`src/rtl/reg_bank_pn_pkg.sv`:
```
`default_nettype none
// ============================================================================
// Module   : reg_bank_pn_pkg
// Purpose  : Opcodes, state/command encodings and index-width helper.
// Revision : 1.0 - initial release
// ============================================================================
package reg_bank_pn_pkg;

  localparam logic [3:0] c_OP_NOP    = 4'd0;
  localparam logic [3:0] c_OP_LD     = 4'd1;
  localparam logic [3:0] c_OP_CLR    = 4'd2;
  localparam logic [3:0] c_OP_INC    = 4'd3;
  localparam logic [3:0] c_OP_DEC    = 4'd4;
  localparam logic [3:0] c_OP_CLRALL = 4'd5;
  localparam logic [3:0] c_OP_LDALL  = 4'd6;

  // Encoding 2'd3 is deliberately left out; the FSM recovers from it to Error.
  typedef enum logic [1:0] {
    ST_RESET = 2'd0,
    ST_READY = 2'd1,
    ST_ERROR = 2'd2
  } state_t;

  typedef enum logic [2:0] {
    CMD_HOLD  = 3'd0,
    CMD_LOAD  = 3'd1,
    CMD_CLEAR = 3'd2,
    CMD_INC   = 3'd3,
    CMD_DEC   = 3'd4
  } cell_cmd_t;

  function automatic int idx_width(input int count);
    return (count <= 2) ? 1 : $clog2(count);
  endfunction

endpackage
`default_nettype wire

```
`src/rtl/reg_bank_pn_if.sv`:
```
`default_nettype none
// ============================================================================
// Module   : reg_bank_pn_if
// Purpose  : Instruction/status bundle between a host and the register bank.
// Revision : 1.0 - initial release
// ============================================================================
interface reg_bank_pn_if
  import reg_bank_pn_pkg::*;
#(
  parameter int COUNT = 8,
  parameter int WIDTH = 8
);
  localparam int c_IDXW  = idx_width(COUNT);
  localparam int c_INSTW = 4 + c_IDXW + WIDTH;

  logic [c_INSTW-1:0]     inst;
  logic                   inst_en;
  logic [COUNT*WIDTH-1:0] out;
  logic [COUNT-1:0]       upd;
  logic                   ready;
  logic                   error;

  modport master (output inst, output inst_en,
                  input  out,  input  upd, input ready, input error);
  modport slave  (input  inst, input  inst_en,
                  output out,  output upd, output ready, output error);
endinterface
`default_nettype wire

```
`src/rtl/reg_bank_pn_cell.sv`:
```
`default_nettype none
// ============================================================================
// Module   : reg_bank_pn_cell
// Purpose  : One register with its update logic and change-pulse flop.
// Revision : 1.0 - initial release
// ============================================================================
module reg_bank_pn_cell
  import reg_bank_pn_pkg::*;
#(
  parameter int WIDTH = 8
) (
  input  logic             clock,
  input  logic             reset,
  input  cell_cmd_t        cmd,
  input  logic [WIDTH-1:0] data,
  output logic [WIDTH-1:0] value,
  output logic             upd
);
  logic [WIDTH-1:0] r_value;
  logic [WIDTH-1:0] w_next;
  logic             r_upd;

  always_comb begin
    w_next = r_value;
    case (cmd)
      CMD_LOAD:  w_next = data;
      CMD_CLEAR: w_next = '0;
      CMD_INC:   w_next = r_value + WIDTH'(1);
      CMD_DEC:   w_next = r_value - WIDTH'(1);
      default:   w_next = r_value;
    endcase
  end

  always_ff @(posedge clock or negedge reset) begin
    if (!reset) begin
      r_value <= '0;
      r_upd   <= 1'b0;
    end else begin
      r_value <= w_next;
      r_upd   <= (w_next != r_value);
    end
  end

  assign value = r_value;
  assign upd   = r_upd;

endmodule
`default_nettype wire

```
`src/rtl/reg_bank_pn.sv`:
```
`default_nettype none
// ============================================================================
// Module   : reg_bank_pn
// Purpose  : Instruction-driven register bank with sticky error state.
// Revision : 1.0 - initial release
// ============================================================================
module reg_bank_pn
  import reg_bank_pn_pkg::*;
#(
  parameter int COUNT = 8,
  parameter int WIDTH = 8
) (
  input  logic         clock,
  input  logic         reset,
  reg_bank_pn_if.slave bus
);
  localparam int c_IDXW  = idx_width(COUNT);
  localparam int c_INSTW = 4 + c_IDXW + WIDTH;

  logic [c_INSTW-1:0]     w_inst;
  logic [3:0]             w_op;
  logic [c_IDXW-1:0]      w_idx;
  logic [WIDTH-1:0]       w_imm;
  logic                   w_idx_ok;
  state_t                 r_state;
  state_t                 w_state_next;
  cell_cmd_t              w_all_cmd;
  cell_cmd_t              w_one_cmd;
  logic [COUNT*WIDTH-1:0] w_out;
  logic [COUNT-1:0]       w_upd;

  assign w_inst                = bus.inst;
  assign {w_op, w_idx, w_imm}  = w_inst;
  assign w_idx_ok              = (int'(w_idx) < COUNT);

  always_ff @(posedge clock or negedge reset) begin
    if (!reset) r_state <= ST_RESET;
    else        r_state <= w_state_next;
  end

  // w_all_cmd targets every cell and takes priority; w_one_cmd targets idx only.
  always_comb begin
    w_state_next = r_state;
    w_all_cmd    = CMD_HOLD;
    w_one_cmd    = CMD_HOLD;
    case (r_state)
      ST_RESET: w_state_next = ST_READY;
      ST_READY: begin
        if (bus.inst_en) begin
          case (w_op)
            c_OP_NOP:    w_one_cmd = CMD_HOLD;
            c_OP_LD:     w_one_cmd = CMD_LOAD;
            c_OP_CLR:    w_one_cmd = CMD_CLEAR;
            c_OP_INC:    w_one_cmd = CMD_INC;
            c_OP_DEC:    w_one_cmd = CMD_DEC;
            c_OP_CLRALL: w_all_cmd = CMD_CLEAR;
            c_OP_LDALL:  w_all_cmd = CMD_LOAD;
            default: begin
              w_state_next = ST_ERROR;
              w_all_cmd    = CMD_CLEAR;
            end
          endcase
          if (w_one_cmd != CMD_HOLD && !w_idx_ok) begin
            w_one_cmd    = CMD_HOLD;
            w_state_next = ST_ERROR;
            w_all_cmd    = CMD_CLEAR;
          end
        end
      end
      ST_ERROR: w_all_cmd = CMD_CLEAR;
      default: begin
        w_state_next = ST_ERROR;
        w_all_cmd    = CMD_CLEAR;
      end
    endcase
  end

  for (genvar k = 0; k < COUNT; k++) begin : g_cell
    cell_cmd_t w_cmd;

    assign w_cmd = (w_all_cmd != CMD_HOLD)     ? w_all_cmd :
                   (w_idx == c_IDXW'(k))       ? w_one_cmd : CMD_HOLD;

    reg_bank_pn_cell #(.WIDTH(WIDTH)) u_cell (
      .clock (clock),
      .reset (reset),
      .cmd   (w_cmd),
      .data  (w_imm),
      .value (w_out[k*WIDTH +: WIDTH]),
      .upd   (w_upd[k])
    );
  end

  assign bus.out   = w_out;
  assign bus.upd   = w_upd;
  assign bus.ready = (r_state == ST_READY);
  assign bus.error = (r_state == ST_ERROR);

endmodule
`default_nettype wire

```
`src/flat_wrapper.sv`:
```
// flat-port wrapper written by rule: the top's interface ports become plain ports
module reg_bank_pn_flat import reg_bank_pn_pkg::*;
#(
  parameter int COUNT = 8,
  parameter int WIDTH = 8
)
  (clock, reset, bus_inst, bus_inst_en, bus_out, bus_upd, bus_ready, bus_error);
  reg_bank_pn_if #(.COUNT(COUNT), .WIDTH(WIDTH)) bus_i ();
  input  logic clock;
  input  logic reset;
  input wire logic [$bits(bus_i.inst)-1:0] bus_inst;
  input wire logic [$bits(bus_i.inst_en)-1:0] bus_inst_en;
  output wire logic [$bits(bus_i.out)-1:0] bus_out;
  output wire logic [$bits(bus_i.upd)-1:0] bus_upd;
  output wire logic [$bits(bus_i.ready)-1:0] bus_ready;
  output wire logic [$bits(bus_i.error)-1:0] bus_error;
  assign bus_i.inst = bus_inst;
  assign bus_i.inst_en = bus_inst_en;
  assign bus_out = bus_i.out;
  assign bus_upd = bus_i.upd;
  assign bus_ready = bus_i.ready;
  assign bus_error = bus_i.error;
  reg_bank_pn #(.COUNT(COUNT), .WIDTH(WIDTH)) u_core (.clock(clock), .reset(reset), .bus(bus_i));
endmodule
```
`config.mk`:
```
export PLATFORM = asap7
export DESIGN_NAME = reg_bank_pn_flat
export DESIGN_NICKNAME = d
export VERILOG_FILES = /design/src/rtl/reg_bank_pn_pkg.sv /design/src/rtl/reg_bank_pn_if.sv /design/src/rtl/reg_bank_pn_cell.sv /design/src/rtl/reg_bank_pn.sv /design/src/flat_wrapper.sv
export SDC_FILE = /design/constraint.sdc
export NUM_CORES = 1
export LEC_CHECK = 0
export BUFFER_PORTS_ARGS = -buffer_cell BUFx4_ASAP7_75t_R
export CAP_MARGIN = 20
export CORE_MARGIN = 1
export CORE_UTILIZATION = 58
export CORNER = BC
export CTS_BUF_LIST = BUFx4_ASAP7_75t_R BUFx8_ASAP7_75t_R
export DETAILED_ROUTE_END_ITERATION = 6
export PLACE_DENSITY = 0.9
export RECOVER_POWER = 100
export SLEW_MARGIN = 5
export SYNTH_ARGS = -nofsm -noshare
export SYNTH_HDL_FRONTEND = slang
export SYNTH_SLANG_ARGS = --single-unit
```
`constraint.sdc`:
```
# times in ps, capacitances in fF
create_clock -name clock -period 880 [get_ports clock]
set_input_delay 88 -clock clock [delete_from_list [all_inputs] [get_ports clock]]
set_output_delay 88 -clock clock [all_outputs]
set_load 10 [all_outputs]
```
==> summary.txt <==
Yosys
  – Mapped Cells: 1124
  – Synth top area share: 0.210
  – Distinct cells, synth: 54
  – Ys async rst share: 1.00
  – Syn Area/Cell: 0.119 µm²
  – Ys Warns: 1
  – Most frequent cell after synthesis: INVx1
  – Synthesized cell area: 133 µm²
  – Register area share after synthesis: 0.210
  – Area leader, netlist: DFFASRHQNx1
  – Synth Register Bits: 74
  – Ranking of synthesized cells by area: DFFASRHQNx1, AO21x1, XNOR2x2
  – Top cells by count, synth: INVx1, AO21x1, BUFx2
  – Post-synth top flop: DFFASRHQNx1

Power
  – VDD IR max: 1.40 mV
  – Switching power total: 0.286 mW
  – Logic gate share of total power: 0.577
  – Pwr dens: 4160 nW/µm²
  – Flop pwr share: 0.275
  – Leakage: 86.6 nW
  – Clock network fraction of design power: 0.147
  – Sw frac: 0.493
  – P_int: 0.294 mW

CTS
  – Hold_buf cts: 0
  – CTS Root Cell: BUFx4
  – # H-tree levels: 3
  – Clk slew on worst S/H paths: 19 ps
  – Num Clock Sinks: 74
  – Setup bufs post-CTS: 0
  – CTS tree: built
  – Cts repair resizes: 0
  – Clock Tree Buf Depth: 2
  – Total CTS buffers: 9
  – Worst-Skew Late Latency: 49 ps

Place
  – Hpwl dp: 2270 µm
  – DP Area: 140 µm²
  – Routability cong.: 0.610
  – # port buffers: 91

Routing
  – Routed wire length: 3130 µm
  – Post-DRT Antenna Nets: 0
  – TritonRoute pass-1 iters: 4
  – Vias: 11400
  – Remaining DRCs: 0
  – DR iter-0 viols: 474
  – Drt wl/cell: 2.40 µm
  – DR vias/cell: 8.69

Run status
  – Status: finished clean

Global route
  – Routing usage on M2: 0.291
  – Largest net degree at the start of global routing: 75
  – GR Layer Usage M3: 0.255
  – Number of global-route vias before repair: 9818
  – Tot GR Track Use: 0.123
  – First-pass GRT wire length: 4910 µm
  – GR peak layer: M2
  – GR Overflow Total: 0
  – M4 Use GR: 0.0306

STA
  – Setup violators final: 0
  – Skew final: 3.49 ps
  – Final Hold Fails: 0
  – Final TNS setup: 0 ps
  – Final worst path period share: 0.602
  – Max frequency: 1.89 GHz
  – Final slew viol count: 0
  – Worst slew pin tran: 257 ps
  – Final min period: 530 ps
  – Relative slew slack: 0.197
  – Unrepaired setup endpoints after global routing: no

Setup path
  – Critical-path cell list: BUFx2 -> INVx1 -> AND3x1 -> AND3x1 -> INVx1 -> MAJx2 -> FAx1 -> INVx1 -> AO22x1 -> AO32x1 -> OR3x1 -> AO21x1 -> OR4x1 -> OR5x1
  – Required @ worst endpoint: 924 ps
  – RR Startpoint: u_core.r_state[1]
  – Worst Setup SP: bus_inst[12]
  – Crit path max-delay cell type: AND3x1
  – CP Capture Type: flop
  – Critical path's largest stage delay: 56 ps
  – Most used cell, CP: INVx1
  – Delay-heaviest family, CP: simple AND/OR/NAND/NOR gates
  – Critical path launch point type: input pin
  – CP bufs+invs: 4
  – Worst-path fanout max: 15
  – Kind of critical path: in -> reg
  – Data arrival, critical path: 573 ps

Job
  – Max-cap violations: 0

Layout
  – Post-layout util: 0.621
  – Area grow syn2layout: 4.50%
  – Footprint of the multi-input gates: 90.3 µm²
  – Final net count: 1218
  – Seq. cell area: 28.1 µm²
  – ANT cells: 0
  – Final instance area: 139 µm²
  – Fillers: 1197
  – Layout cell share with drive strength beyond 1: 0.282

Die
  – Core Area: 225 µm²
  – Initial core utilization: 0.594
  – Die H: 17.2 µm
  – Die width: 17.2 µm
  – Die Outline Area: 295 µm²
  – # rows: 55
  – # IOs: 92

Min path
  – Startpoint of the worst hold path: u_core.g_cell[3].u_cell.value[7]
  – Hold Path Class: reg -> reg
## path summary, 6_finish.rpt
check | depth (start not counted) | endpoint | slack (ps)
worst max-delay path | 14 | u_core.g_cell[5].u_cell.upd | 350
worst min-delay path | 1 | u_core.g_cell[3].u_cell.value[7] | 47
worst max register to register | 14 | u_core.g_cell[1].u_cell.upd | 376
worst min register to register | 1 | u_core.g_cell[3].u_cell.value[7] | 47
max in group asynchronous | 1 | u_core.g_cell[5].u_cell.value[1] | 744
min in group asynchronous | 1 | u_core.g_cell[7].u_cell.upd | 88
## cell type report
cell class              instances  share of cell area
clock buffers                  11             0.00910
tie cells                      74              0.0232
well taps                     110              0.0230
inverters                     134              0.0427
clock inverters                 5             0.00241
repair buffers                 91              0.0509
flip-flops and latches         74               0.201
multi-input cells             808               0.647
## through the flow
step / setup WS [ps] / hold WS, ps / cells / total power [mW]
5_1_grt: 341 / 48.6 / 1307 / 0.596
6_report: 350 / 46.7 / 1307 / 0.580
4_1_cts: 407 / 46.7 / 1307 / 0.593
3_5_place_dp: 357 / 46.5 / 1291 / 0.509
2_1_floorplan: 449 / 43.6 / 1197 / 0.463
3_3_place_gp: 365 / 45.5 / 1291 / 0.506
## state kept, by name (all words and copies together) (netlist names)
name and cells:
u_core.g_cell.u_cell.value 64, u_core.r_state 2, u_core.g_cell.u_cell.upd 8
## metal layers
layer,vias up,part of all wire,wire length (µm)
M1,4104,-,-
M2,6031,0.32,1010
M3,1097,0.50,1580
M4,118,0.15,464
M5,2,0.023,71
M6,0,0.00096,3
M7,-,0,0
## power by group through the flow
stage | Clock (mW) | Combinational, mW | Sequential, mW
floorplan | 0 | 0.330 | 0.133
global placement | 0 | 0.345 | 0.161
detailed placement | 0 | 0.347 | 0.162
CTS | 0.0862 | 0.348 | 0.159
global route | 0.0895 | 0.345 | 0.161
finish | 0.0855 | 0.335 | 0.160
## worst register-to-register path: stages (launching register included)
cell and delay (ps):
DFFASRHQNx1 57, INVx1 28, OR4x1 63, OR3x1 48
INVx1 58, FAx1 68, AND3x1 26, INVx1 7
OR4x1 13, OA21x2 17, XNOR2x2 26, AOI22x1 17
OAI22x1 12, OR5x1 35, OR4x1 24
## cells in the final DEF, fill, tap and decap left out, types with 11 or more instances in the layout
cell         instances
OA211x2             14
AO221x1             14
INVx1              130
OR3x1               48
OAI21x1             26
TIEHIx1             74
OR2x2               14
AND3x1              61
AND2x2              57
OR4x1               44
AND4x1              24
NOR2x1              30
BUFx2               75
AO21x1             109
NOR3x1              14
OA21x2              50
BUFx4               25
AO22x1              37
AOI21x1             20
XNOR2x2             38
DFFASRHQNx1         74
OA31x2              11
AO32x1              38
NAND2x1             62
## cell families (layout without fill, tap and decap cells)
group / Yosys count / after routing / share of synthesized area
and+or+nand+nor: 377 / 377 / 0.271
other: 1 / 74 / 0.000328
adders and majority gates: 16 / 16 / 0.0201
DFF: 74 / 74 / 0.210
AOI/OAI and AO/OA: 367 / 367 / 0.329
xor gates and xnor gates: 48 / 48 / 0.0580
buffers and inverters: 241 / 241 / 0.111
Power figures use the tool's default switching activity.
